## config.mk

```make
export PLATFORM = ihp-sg13g2
export DESIGN_NAME = uart_tx
export DESIGN_NICKNAME = d
export VERILOG_FILES = /design/src/rtl/uart_pkg.sv /design/src/rtl/sync_fifo.sv /design/src/rtl/uart_tx.sv
export SDC_FILE = /design/constraint.sdc
export NUM_CORES = 1
export LEC_CHECK = 0
export BUFFER_PORTS_ARGS = -buffer_cell sg13g2_buf_1
export CAP_MARGIN = 25
export CORE_MARGIN = 20
export CORE_UTILIZATION = 39
export CTS_CLUSTER_DIAMETER = 50
export DETAILED_ROUTE_END_ITERATION = 12
export SLEW_MARGIN = 20
export SYNTH_ARGS = -nofsm -noshare
export SYNTH_HDL_FRONTEND = slang
export SYNTH_HIERARCHICAL = 1
export SYNTH_SLANG_ARGS = --single-unit
```

## constraint.sdc

```tcl
create_clock -name clk -period 1.4 [get_ports clk]
set_clock_uncertainty 0.2 [all_clocks]
set_input_delay 0.14 -clock clk [delete_from_list [all_inputs] [get_ports clk]]
set_output_delay 0.14 -clock clk [all_outputs]
set_load 0.01 [all_outputs]
```

## src/rtl/uart_pkg.sv

```systemverilog
// rtl/uart_pkg.sv - shared UART types and frame constants
package uart_pkg;

  localparam int DATA_BITS  = 8;
  localparam int FRAME_BITS = 10;

  typedef enum logic [1:0] {
    IDLE  = 2'd0,
    START = 2'd1,
    DATA  = 2'd2,
    STOP  = 2'd3
  } tx_state_t;

endpackage

```

## src/rtl/sync_fifo.sv

```systemverilog
// rtl/sync_fifo.sv - synchronous FIFO with extra-MSB full/empty pointers
module sync_fifo #(
  parameter int WIDTH = 8,
  parameter int DEPTH = 4
) (
  input  logic             clk,
  input  logic             reset_n,
  input  logic             push,
  input  logic [WIDTH-1:0] push_data,
  input  logic             pop,
  output logic [WIDTH-1:0] pop_data,
  output logic             full,
  output logic             empty
);

  localparam int AW = $clog2(DEPTH);
  localparam logic [AW:0] PTR_ONE = {{AW{1'b0}}, 1'b1};

  logic [AW:0]      r_wr_ptr;
  logic [AW:0]      r_rd_ptr;
  logic [WIDTH-1:0] r_mem [DEPTH];
  logic             w_do_push;
  logic             w_do_pop;

  // The extra pointer MSB separates "wrapped once" (full) from "caught up" (empty).
  assign full  = (r_wr_ptr[AW-1:0] == r_rd_ptr[AW-1:0]) && (r_wr_ptr[AW] != r_rd_ptr[AW]);
  assign empty = (r_wr_ptr == r_rd_ptr);

  // A push while full is dropped even if a pop frees a slot on the same edge.
  assign w_do_push = push && !full;
  assign w_do_pop  = pop && !empty;

  assign pop_data = r_mem[r_rd_ptr[AW-1:0]];

  // Pointer update; natural binary wrap of the AW+1-bit pointers.
  always_ff @(posedge clk or negedge reset_n) begin
    if (!reset_n) begin
      r_wr_ptr <= '0;
      r_rd_ptr <= '0;
    end else begin
      if (w_do_push) r_wr_ptr <= r_wr_ptr + PTR_ONE;
      if (w_do_pop)  r_rd_ptr <= r_rd_ptr + PTR_ONE;
    end
  end

  // Storage is written only on an accepted push, so idle bus values never land here.
  always_ff @(posedge clk) begin
    if (w_do_push) r_mem[r_wr_ptr[AW-1:0]] <= push_data;
  end

endmodule

```

## src/rtl/uart_tx.sv

```systemverilog
// rtl/uart_tx.sv - 8N1 UART transmitter with input FIFO
module uart_tx
  import uart_pkg::*;
#(
  parameter int CLKS_PER_BIT = 234,
  parameter int FIFO_DEPTH   = 4
) (
  input  logic       clk,
  input  logic       reset_n,
  input  logic [7:0] tx_data,
  input  logic       tx_valid,
  output logic       tx_ready,
  output logic       txd,
  output logic       busy
);

  localparam int BAUD_W = $clog2(CLKS_PER_BIT);
  localparam int IDX_W  = $clog2(DATA_BITS);
  localparam logic [BAUD_W-1:0] BAUD_LAST = BAUD_W'(CLKS_PER_BIT - 1);
  localparam logic [BAUD_W-1:0] BAUD_ONE  = BAUD_W'(1);
  localparam logic [IDX_W-1:0]  IDX_LAST  = IDX_W'(DATA_BITS - 1);
  localparam logic [IDX_W-1:0]  IDX_ONE   = IDX_W'(1);

  tx_state_t             r_state;
  logic [BAUD_W-1:0]     r_baud;
  logic [IDX_W-1:0]      r_bit_idx;
  logic [DATA_BITS-1:0]  r_shift;
  logic                  r_txd;
  logic                  r_busy;

  logic                  w_full;
  logic                  w_empty;
  logic                  w_push;
  logic                  w_pop;
  logic                  w_bit_end;
  logic [DATA_BITS-1:0]  w_pop_data;

  // Ready depends only on FIFO state, never on tx_valid.
  assign tx_ready  = !w_full;
  assign w_push    = tx_valid && !w_full;
  assign w_bit_end = (r_baud == BAUD_LAST);

  // Pop from IDLE as soon as a byte is visible, or at the end of STOP for a gapless next frame.
  assign w_pop = !w_empty && ((r_state == IDLE) || ((r_state == STOP) && w_bit_end));

  assign txd  = r_txd;
  assign busy = r_busy;

  sync_fifo #(
    .WIDTH (DATA_BITS),
    .DEPTH (FIFO_DEPTH)
  ) u_fifo (
    .clk       (clk),
    .reset_n   (reset_n),
    .push      (w_push),
    .push_data (tx_data),
    .pop       (w_pop),
    .pop_data  (w_pop_data),
    .full      (w_full),
    .empty     (w_empty)
  );

  // Frame sequencer: baud timing, LSB-first shifting and registered txd/busy.
  // busy is registered from the next-cycle view: a frame in flight next cycle,
  // or a byte being pushed now (which leaves the FIFO non-empty or is popped at once).
  always_ff @(posedge clk or negedge reset_n) begin
    if (!reset_n) begin
      r_state   <= IDLE;
      r_baud    <= '0;
      r_bit_idx <= '0;
      r_shift   <= '0;
      r_txd     <= 1'b1;
      r_busy    <= 1'b0;
    end else begin
      r_busy <= 1'b1;
      case (r_state)
        IDLE: begin
          r_baud    <= '0;
          r_bit_idx <= '0;
          if (!w_empty) begin
            r_shift <= w_pop_data;
            r_txd   <= 1'b0;
            r_state <= START;
          end else begin
            r_txd  <= 1'b1;
            r_busy <= w_push;
          end
        end

        START: begin
          if (w_bit_end) begin
            r_baud    <= '0;
            r_bit_idx <= '0;
            r_txd     <= r_shift[0];
            r_state   <= DATA;
          end else begin
            r_baud <= r_baud + BAUD_ONE;
          end
        end

        DATA: begin
          if (w_bit_end) begin
            r_baud <= '0;
            if (r_bit_idx == IDX_LAST) begin
              r_txd   <= 1'b1;
              r_state <= STOP;
            end else begin
              r_bit_idx <= r_bit_idx + IDX_ONE;
              r_shift   <= {1'b0, r_shift[DATA_BITS-1:1]};
              r_txd     <= r_shift[1];
            end
          end else begin
            r_baud <= r_baud + BAUD_ONE;
          end
        end

        STOP: begin
          if (w_bit_end) begin
            r_baud    <= '0;
            r_bit_idx <= '0;
            if (!w_empty) begin
              r_shift <= w_pop_data;
              r_txd   <= 1'b0;
              r_state <= START;
            end else begin
              r_txd   <= 1'b1;
              r_state <= IDLE;
              r_busy  <= w_push;
            end
          end else begin
            r_baud <= r_baud + BAUD_ONE;
          end
        end

        default: begin
          r_state <= IDLE;
          r_txd   <= 1'b1;
          r_baud  <= '0;
        end
      endcase
    end
  end

endmodule

```

==> results of run 1 <==
[worst reg2reg max path, stage delays in order, from the launching register on]
cell and delay, ns:
dfrbpq_1 0.20, nor2b_2 0.13, nand4_1 0.18, o21ai_1 0.18
buf_2 0.13, nand4_1 0.13, xnor2_1 0.12
[per-stage QoR]
| step | cell area (µm²) | worst slack [ns] | utilization |
|---|---|---|---|
| after floorplan | 5636 | -0.08063 | - |
| after global placement | 5915 | -0.01981 | 0.4454 |
| after detailed placement | 5915 | -0.02410 | 0.4454 |
| after CTS | 6499 | 0.01318 | 0.4893 |
| after global routing | 6512 | -0.09557 | 0.4903 |
| final | 6512 | 0.006681 | 0.4903 |
[synthesized netlist by cell type, drive strengths merged]
master / count
tiehi: 1
and2: 2
nor3: 3
mux2: 46
a221oi: 2
mux4: 8
nand3b: 1
xor2: 5
nand2: 16
nor4: 1
and3: 1
and4: 3
a21oi: 7
o21ai: 5
buf: 12
inv: 10
dfrbpq: 61
nor2b: 6
nand2b: 3
xnor2: 12
nor2: 18
nand3: 11
nand4: 4
or3: 1
a22oi: 1
[area by class of cell]
cell class / count / area share
timing repair buffer: 64 / 0.09752
sequential: 61 / 0.4597
clock inverter: 3 / 0.002508
tie: 32 / 0.03566
inverter: 10 / 0.008916
clock buffer: 17 / 0.06018
multi-input combinational: 156 / 0.3355
[kinds of logic after synthesis]
kind of cell	synth area share
AOI/OAI and AO/OA	0.02856
buffers and inverters	0.04471
other	0.001345
muxes	0.2111
and+or+nand+nor	0.1150
DFF	0.5536
xor gates and xnor gates	0.04571
[worst max path at each step]
stage / to / slack, ns / depth (start not counted)
3_3_place_gp: u_fifo/r_mem[3][3] / -0.02 / 8
2_1_floorplan: r_shift[6] / -0.08 / 9
4_1_cts: u_fifo/r_rd_ptr[2] / 0.01 / 9
3_5_place_dp: u_fifo/r_mem[3][1] / -0.02 / 8
5_1_grt: u_fifo/r_rd_ptr[2] / -0.1 / 9
6_report: u_fifo/r_rd_ptr[2] / 0.007 / 6
[flip-flops by register name, indices dropped and copies added, names as in the netlist]
name / count
u_fifo/r_mem: 32
r_baud: 8
r_shift: 8
r_bit_idx: 3
u_fifo/r_rd_ptr: 3
u_fifo/r_wr_ptr: 3
r_state: 2
busy: 1
txd: 1
[power by group]
| group | total [mW] | switching (mW) | internal [mW] |
|---|---|---|---|
| logic | 1.53 | 0.581 | 0.953 |
| clock network | 1.35 | 0.486 | 0.865 |
| registers | 3.51 | 0.237 | 3.27 |
| total | 6.39 | 1.30 | 5.09 |
[timing repair]
| item | CTS | global route |
|---|---|---|
| resized for setup | 0 | 7 |
| endpoints found under the setup margin | 8 | 38 |
| hold buffers | 9 | 0 |
| setup buffers | 4 | 0 |
| pin swaps | 1 | 8 |
| endpoints found under the hold margin | 37 | 0 |
[cells in the final DEF (no fill, tap or decap)]
master	Yosys	final
nand3_1	11	11
nand3b_1	1	1
buf_2	0	5
mux2_1	46	46
and3_1	1	1
a22oi_1	1	1
a21oi_1	6	6
dlygate4sd3_1	0	9
dfrbpq_2	0	3
buf_4	7	3
inv_1	10	11
xor2_1	5	5
xnor2_1	12	12
nor2_2	0	1
nor4_1	1	1
a221oi_1	2	2
nand2b_2	0	1
nand2_1	16	15
nand2b_1	3	2
nor3_1	3	3
nor2b_2	3	6
buf_8	3	20
and4_1	3	3
tiehi	1	32
nand4_1	4	4
or3_1	1	1
a21oi_2	1	1
mux4_1	8	8
nor2_1	18	17
inv_2	0	2
o21ai_1	5	5
and2_1	2	2
buf_1	2	44
nand2_2	0	1
dfrbpq_1	61	58
[routing by layer]
layer,track usage,vias to the layer above,wire (µm)
Metal1,-,1072,-
Metal3,0.07580,4,3565
Metal4,0,0,19
Metal2,0.1106,833,4130
Metal5,0,-,0
==> impl_metrics.tcl, run 1 <==
set metrics [dict create \
    overflow 0 \
    via_per_inst 5.566 \
    grt_usage 0.04563 \
    core_mm2 0.01328 \
    synthesis.area_mm2 0.005398 \
    finalWirelength_um 7715 \
    slew_violations 0 \
    multiInputGateArea_mm2 0.002185 \
    portBuffers 13 \
    n_fill_cell 754 \
    wl_per_cell_um 22.49 \
    hold_path.class "in2reg" \
    antenna_found_initial 0 \
    synthTopCellsByArea "dfrbpq_1 55%, mux2_1 15%, mux4_1 5.6%" \
    cts_tree "done" \
    initial_utilization 0.4064 \
    postSynthCellCount 240 \
    first_iter_violations 78 \
    p_leak_nw 463.9 \
    finalPower_mw 6.393 \
    setup_viol 0 \
    maxSlewHeadroom 0.9107 \
    area_growth_pct 20.64 \
    outcome "finished with violations" \
    path_buf_inv 1 \
    drv_fanout 1 \
    finalSetupTns_ns 0 \
    max-vdd-ir-drop_mv 8.617 \
    required_ns 1.40 \
    start_kind "flop" \
    reg2reg_from "r_baud[3]" \
    crit_start "r_baud[3]" \
    fmax_ghz 0.7177 \
    cts_buffer_depth 2 \
    antenna_cells 0 \
    dieArea_mm2 0.02485 \
    hold_ws_ns 0.06384 \
    final_cells 343 \
    cts-htree-levels 4 \
    crit_family "simple AND/OR/NAND/NOR gates" \
    antenna_left 0 \
    period_minus_slack_ns 1.393 \
    cp_max_fo 3 \
    yosysWarnings 4 \
    vias 1909 \
    dieWidth_um 157.6 \
    reg2reg_slack_ns 0.007 \
    tightestPinTransition_ns 0.2238 \
    synth_top_area_cell "dfrbpq_1" \
    powerDensity_mw_per_mm2 981.7 \
    whs_path_depth 6 \
    dp_hpwl_um 5479 \
    grt_pass1_wl_um 12430 \
    avgSynthCellArea_um2 22.49 \
    gp_congestion 0.4724 \
    ys_types 29 \
    tap_cells 0 \
    yosysTopAreaCellShare 0.5536 \
    post-route-period-util 0.9952 \
    dp.cells 311 \
    hp-start "tx_valid" \
    worstRegToRegCells 6 \
    ys_ff_latch 61 \
    violations "max-fanout violations" \
    rows 30 \
    end_kind "flop" \
    cpPeakStageDelay_ns 0.20 \
    path_class "reg2reg" \
    rsz0062_at_grt "true" \
    worstPathCellList "nor2b_2, nand4_1, o21ai_1, buf_2, nand4_1, xnor2_1" \
    critPathMostFrequentCell "nand4_1" \
    io_pins 14 \
    finalHoldViolCount 0 \
    clock-sinks 61 \
    nets 353 \
    drv_cap 0 \
    crit_slowest_cell "dfrbpq_1" \
    seq_area_mm2 0.002994 \
    grt_start_max_net_pins 17 \
    first_global_vias 2038 \
    cts_made_buffers 17 \
    arrival_ns 1.40 \
    worstReg2RegEnd "u_fifo/r_rd_ptr[2]" \
    cts_root_buffer "buf_4" \
    holdPathEnd "u_fifo/r_wr_ptr[0]" \
    clock_latency_ns 0.33 \
    first_pass_iters 4 \
    drive_gt1_frac 0.1254 \
    drc 0 \
    die_h_um 157.6 \
    yosysSeqAreaShare 0.5536 \
    path_clk_slew_ns 0.03 \
]
No activity file was read; power rests on OpenSTA's default activity.
==> inputs of run 2 (changes only) <==
--- a/config.mk
+++ b/config.mk
@@ -7,10 +7,14 @@
 export LEC_CHECK = 0
 export BUFFER_PORTS_ARGS = -buffer_cell sg13g2_buf_1
 export CAP_MARGIN = 25
+export CELL_PAD_IN_SITES_DETAIL_PLACEMENT = 1
+export CELL_PAD_IN_SITES_GLOBAL_PLACEMENT = 1
 export CORE_MARGIN = 20
 export CORE_UTILIZATION = 39
+export CTS_BUF_LIST = sg13g2_buf_2 sg13g2_buf_4 sg13g2_buf_8
 export CTS_CLUSTER_DIAMETER = 50
 export DETAILED_ROUTE_END_ITERATION = 12
+export PLACE_DENSITY = 0.76
 export SLEW_MARGIN = 20
 export SYNTH_ARGS = -nofsm -noshare
 export SYNTH_HDL_FRONTEND = slang
==> run 2 against run 1 <==
Effect of this change:
- the flow finishes with violations (max-fanout violations, negative setup slack)
- critical path type unchanged
- critical path depth grew 4
- non-clock buffer count rose by 10
- setup slack worse by 0.044 ns
- largest cell class unchanged
==> impl_metrics.tcl, run 2 (synthesized netlist as in run 1, its figures left out) <==
set metrics [dict create \
    core_mm2 0.01328 \
    portBuffers 13 \
    drc 0 \
    setup_slack_ns -0.03716 \
    outcome "finished with violations" \
    grt_pass1_wl_um 13790 \
    p_seq_frac 0.536 \
    required_ns 1.41 \
    tap_cells 0 \
    slew_violations 0 \
    overflow 0 \
    placed_cell_area_mm2 0.005919 \
    dp.cells 312 \
    powerDensity_mw_per_mm2 990.0 \
    end_kind "flop" \
    worstRegToRegCells 10 \
    final_core_util 0.4985 \
    cp_max_fo 3 \
    maxSlewHeadroom 0.9092 \
    place_ws_ns -0.06221 \
    dieWidth_um 157.6 \
    grt_usage 0.05101 \
    dieArea_mm2 0.02485 \
    die_h_um 157.6 \
    dp_hpwl_um 6360 \
    finalWirelength_um 8735 \
    nets 363 \
    endpoint "r_shift[7]" \
    n_fill_cell 839 \
    initial_utilization 0.4064 \
    swShare 0.2136 \
    first_pass_iters 4 \
    area_growth_pct 22.66 \
    cts_buffer_depth 2 \
    path_class "reg2reg" \
    largest_register_ffs 32 \
    start_kind "flop" \
    rsz0062_at_grt "true" \
    first_iter_violations 74 \
    finalHoldViolCount 0 \
    setup_viol 10 \
    via_per_inst 5.663 \
    drv_fanout 1 \
    gp_congestion 0.4733 \
    cts_tree "done" \
    final_cell_mix "58 x dfrbpq_1, 48 x buf_1, 46 x mux2_1, 32 x tiehi, 21 x buf_8" \
    antenna_found_initial 0 \
    drive_gt1_frac 0.1416 \
    fmax_ghz 0.6958 \
    cts_root_buffer "buf_4" \
    tightestPinTransition_ns 0.2277 \
    final_cells 353 \
    cts_made_buffers 17 \
    path_clk_slew_ns 0.03 \
    clock-sinks 61 \
    period_minus_slack_ns 1.437 \
    antenna_left 0 \
    drv_cap 0 \
    grt_start_max_net_pins 17 \
    final_common_cell "dfrbpq_1" \
    wl_per_cell_um 24.75 \
    switchingPower_mw 1.400 \
    crit_start "u_fifo/r_rd_ptr[0]" \
    vias 1999 \
    antenna_cells 0 \
    first_global_vias 2225 \
    p_clk_frac 0.206 \
    reg2reg_slack_ns -0.04 \
    cts-htree-levels 4 \
    whs_path_depth 2 \
    p_leak_nw 429.3 \
    p_comb_frac 0.258 \
    clock_latency_ns 0.33 \
    p_int_mw 5.154 \
    post-route-period-util 1.027 \
    design_area_mm2 0.006621 \
    rows 30 \
    io_pins 14 \
    violations "max-fanout violations, negative setup slack" \
    worstReg2RegEnd "r_shift[7]" \
    arrival_ns 1.45 \
    max-vdd-ir-drop_mv 11.00 \
    reg2reg_from "u_fifo/r_rd_ptr[0]" \
    hold_path.class "reg2reg" \
]
## run 2: cell types whose count changed in the layout (fill, tap and decap cells not counted), moves of 2 or more
cell	previous run	this run
nand2_2	1	3
nand2_1	15	13
buf_2	5	10
buf_1	44	48
## run 2: how the worst min path moves through the flow
| stage | startpoint | to |
|---|---|---|
| final | r_bit_idx[1] | r_bit_idx[1] |
| after global routing | u_fifo/r_mem[1][4] | u_fifo/r_mem[1][4] |
| after CTS | r_bit_idx[1] | r_bit_idx[1] |
| after detailed placement | r_bit_idx[1] | r_bit_idx[1] |
| after global placement | r_bit_idx[1] | r_bit_idx[1] |
| after floorplan | reset_n | busy |
## run 2: what timing repair did
item / CTS / global route
pin swaps: 6 / 11
hold buffers: 10 / 0
endpoints found under the hold margin: 36 / 0
resized for setup: 4 / 12
endpoints found under the setup margin: 39 / 48
setup buffers: 7 / 5
## run 2: power groups by stage
| stage | logic (mW) | registers (mW) | clock network (mW) |
|---|---|---|---|
| after floorplan | 1.18 | 3.47 | 0 |
| after global placement | 1.49 | 3.51 | 0 |
| after detailed placement | 1.56 | 3.53 | 0 |
| after CTS | 1.62 | 3.51 | 1.38 |
| after global routing | 1.83 | 3.56 | 1.46 |
| final | 1.69 | 3.51 | 1.35 |
## run 2: metrics by stage
step | total power [mW] | TNS [ns] | hold slack (ns)
2_1_floorplan | 4.659 | -1.048 | 0.03701
3_3_place_gp | 5.006 | -0.02081 | 0.08891
3_5_place_dp | 5.090 | -0.7647 | 0.1006
4_1_cts | 6.515 | -0.07960 | 0.1121
5_1_grt | 6.847 | -2.583 | 0.1227
6_report | 6.554 | -0.1795 | 0.1113
## run 2: critical path, cell delays in order (launching register included)
cell      delay (ns)
dfrbpq_1        0.19
xnor2_1         0.15
nand3_1         0.18
inv_2           0.07
buf_1           0.08
buf_2           0.08
inv_2           0.04
nand2_2         0.04
o21ai_1         0.07
a221oi_1        0.14
nand2b_1        0.08
## run 2: final cells by class
class,instances,area [µm²],area share
flip-flops and latches,61,2994,0.4522
multi-input cells,156,2194,0.3313
repair buffers,74,734.8,0.1110
clock buffers,17,391.9,0.05919
tie cells,32,232.2,0.03508
inverters,10,58.06,0.008770
clock inverters,3,16.33,0.002466
## run 2: per-layer routing
layer   part of all wire  wire [µm]  track usage  vias up
Metal1                 -          -            -     1086
Metal5                 0          0            0        -
Metal4            0.0056         49            0        0
Metal3              0.42       3649      0.07967       20
Metal2              0.58       5036       0.1302      893
==> inputs of run 3 (changes only) <==
--- a/config.mk
+++ b/config.mk
@@ -15,6 +15,8 @@
 export CTS_CLUSTER_DIAMETER = 50
 export DETAILED_ROUTE_END_ITERATION = 12
 export PLACE_DENSITY = 0.76
+export SKIP_CTS_REPAIR_TIMING = 1
+export SKIP_LAST_GASP = 1
 export SLEW_MARGIN = 20
 export SYNTH_ARGS = -nofsm -noshare
 export SYNTH_HDL_FRONTEND = slang
==> run 3 against run 2 <==
Effect of this change:
- the flow still finishes with violations (max-fanout violations, negative setup slack)
- fmax grew 0.45%
- setup slack gained 0.0064 ns
- critical path depth shrank 1
- register-to-register slack is essentially flat
- final cell count shrank 1.7%
- critical endpoint is now u_fifo/r_rd_ptr[2]
- largest power group unchanged
- highest routed layer unchanged
==> impl_metrics.tcl, run 3 (synthesized netlist as in run 1, its figures left out) <==
set metrics [dict create \
    outcome "finished with violations" \
    violations "max-fanout violations, negative setup slack" \
    grtUsagemetal2 0.1246 \
    maxSlewHeadroom 0.9096 \
    nets 357 \
    dieWidth_um 157.6 \
    end_kind "flop" \
    swShare 0.2116 \
    drc 0 \
    finalHoldViolCount 0 \
    whs_path_depth 2 \
    rsz0062_at_grt "true" \
    dieArea_mm2 0.02485 \
    io_pins 14 \
    design_area_mm2 0.006565 \
    start_kind "flop" \
    tap_cells 0 \
    drv_cap 0 \
    antenna_cells 0 \
    via_per_inst 5.617 \
    slew_violations 0 \
    p_int_mw 5.121 \
    cts_buffer_depth 2 \
    wl_metal2_um 4899 \
    placed_cell_area_mm2 0.005919 \
    first_global_vias 2139 \
    switchingPower_mw 1.375 \
    core_mm2 0.01328 \
    setup_slack_ns -0.03071 \
    finalWirelength_um 8516 \
    grt_pass1_wl_um 13310 \
    required_ns 1.41 \
    antenna_left 0 \
    final_cells 347 \
    dp.cells 312 \
    setup_viol 9 \
    period_minus_slack_ns 1.431 \
    final_common_cell "dfrbpq_1" \
    p_seq_frac 0.540 \
    arrival_ns 1.44 \
    rows 30 \
    cts_root_buffer "buf_4" \
    hold_path.class "reg2reg" \
    cts_made_buffers 17 \
    post-route-period-util 1.022 \
    area_growth_pct 21.61 \
    overflow 0 \
    grt_busiest_layer "Metal2" \
    cts_tree "done" \
    p_leak_nw 432.6 \
    grt_usage 0.04938 \
    tightestPinTransition_ns 0.2266 \
    drive_gt1_frac 0.1326 \
    final_cell_mix "58 x dfrbpq_1, 46 x mux2_1, 45 x buf_1, 32 x tiehi, 21 x buf_8" \
    n_fill_cell 842 \
    final_core_util 0.4943 \
    powerDensity_mw_per_mm2 989.6 \
    grtUsagemetal3 0.07781 \
    vias 1949 \
    p_comb_frac 0.252 \
    die_h_um 157.6 \
    place_ws_ns -0.06221 \
    dp_hpwl_um 6360 \
    initial_utilization 0.4064 \
    path_clk_slew_ns 0.03 \
    p_clk_frac 0.207 \
    metal4_usage 0.0005602 \
    wl_metal4_um 21 \
    wl_per_cell_um 24.54 \
    cp_max_fo 4 \
    drv_fanout 1 \
    worstRegToRegCells 9 \
    first_pass_iters 4 \
    clock-sinks 61 \
    grt_start_max_net_pins 17 \
    fmax_ghz 0.6990 \
    largest_register_ffs 32 \
    cts-htree-levels 4 \
    portBuffers 13 \
    max-vdd-ir-drop_mv 14.40 \
    route.metal3.wl_um 3595 \
    clock_latency_ns 0.33 \
    antenna_found_initial 0 \
    gp_congestion 0.4733 \
    path_class "reg2reg" \
    first_iter_violations 64 \
]
run 3: layout make-up:
type / instances / area, µm² / share of cell area
clock buffers: 17 / 391.9 / 0.05970
clock inverters: 3 / 16.33 / 0.002488
inverters: 10 / 58.06 / 0.008845
multi-input cells: 156 / 2186 / 0.3331
flip-flops and latches: 61 / 2994 / 0.4561
tie cells: 32 / 232.2 / 0.03538
repair buffers: 68 / 685.8 / 0.1045
run 3: worst paths after layout:
check | start | end | slack, ns
worst min-delay path | r_bit_idx[1] | r_bit_idx[1] | 0.11
worst max register to register | u_fifo/r_wr_ptr[0] | u_fifo/r_rd_ptr[2] | -0.03
max in group asynchronous | reset_n | r_shift[1] | 0.46
worst max-delay path | u_fifo/r_wr_ptr[0] | u_fifo/r_rd_ptr[2] | -0.03
min in group asynchronous | reset_n | r_state[1] | 0.24
worst min register to register | r_bit_idx[1] | r_bit_idx[1] | 0.11
run 3: worst max-delay path: stages, from the launching register on:
cell	delay [ns]
dfrbpq_2	0.19
xnor2_1	0.14
nand3_1	0.10
inv_2	0.06
nor2b_2	0.07
nand2_2	0.05
o21ai_1	0.13
buf_2	0.12
nand4_1	0.13
xnor2_1	0.12
run 3: through the flow:
stage          setup TNS, ns  power [mW]  hold slack [ns]
2_1_floorplan         -1.048       4.659          0.03701
3_3_place_gp        -0.02081       5.006          0.08891
3_5_place_dp         -0.7647       5.090           0.1006
4_1_cts               -1.121       6.463          -0.1764
5_1_grt               -2.691       6.789           0.1227
6_report            -0.09610       6.496           0.1114
run 3: layer usage:
layer / up-vias / part of all wire
Metal4: 0 / 0.0025
Metal3: 9 / 0.42
Metal1: 1075 / -
Metal2: 865 / 0.58
Metal5: - / 0
run 3: power by group through the flow:
stage / sequential [mW] / clock, mW / combinational (mW)
floorplan: 3.47 / 0 / 1.18
global placement: 3.51 / 0 / 1.49
detailed placement: 3.53 / 0 / 1.56
CTS: 3.51 / 1.38 / 1.57
global route: 3.56 / 1.46 / 1.77
finish: 3.51 / 1.35 / 1.64
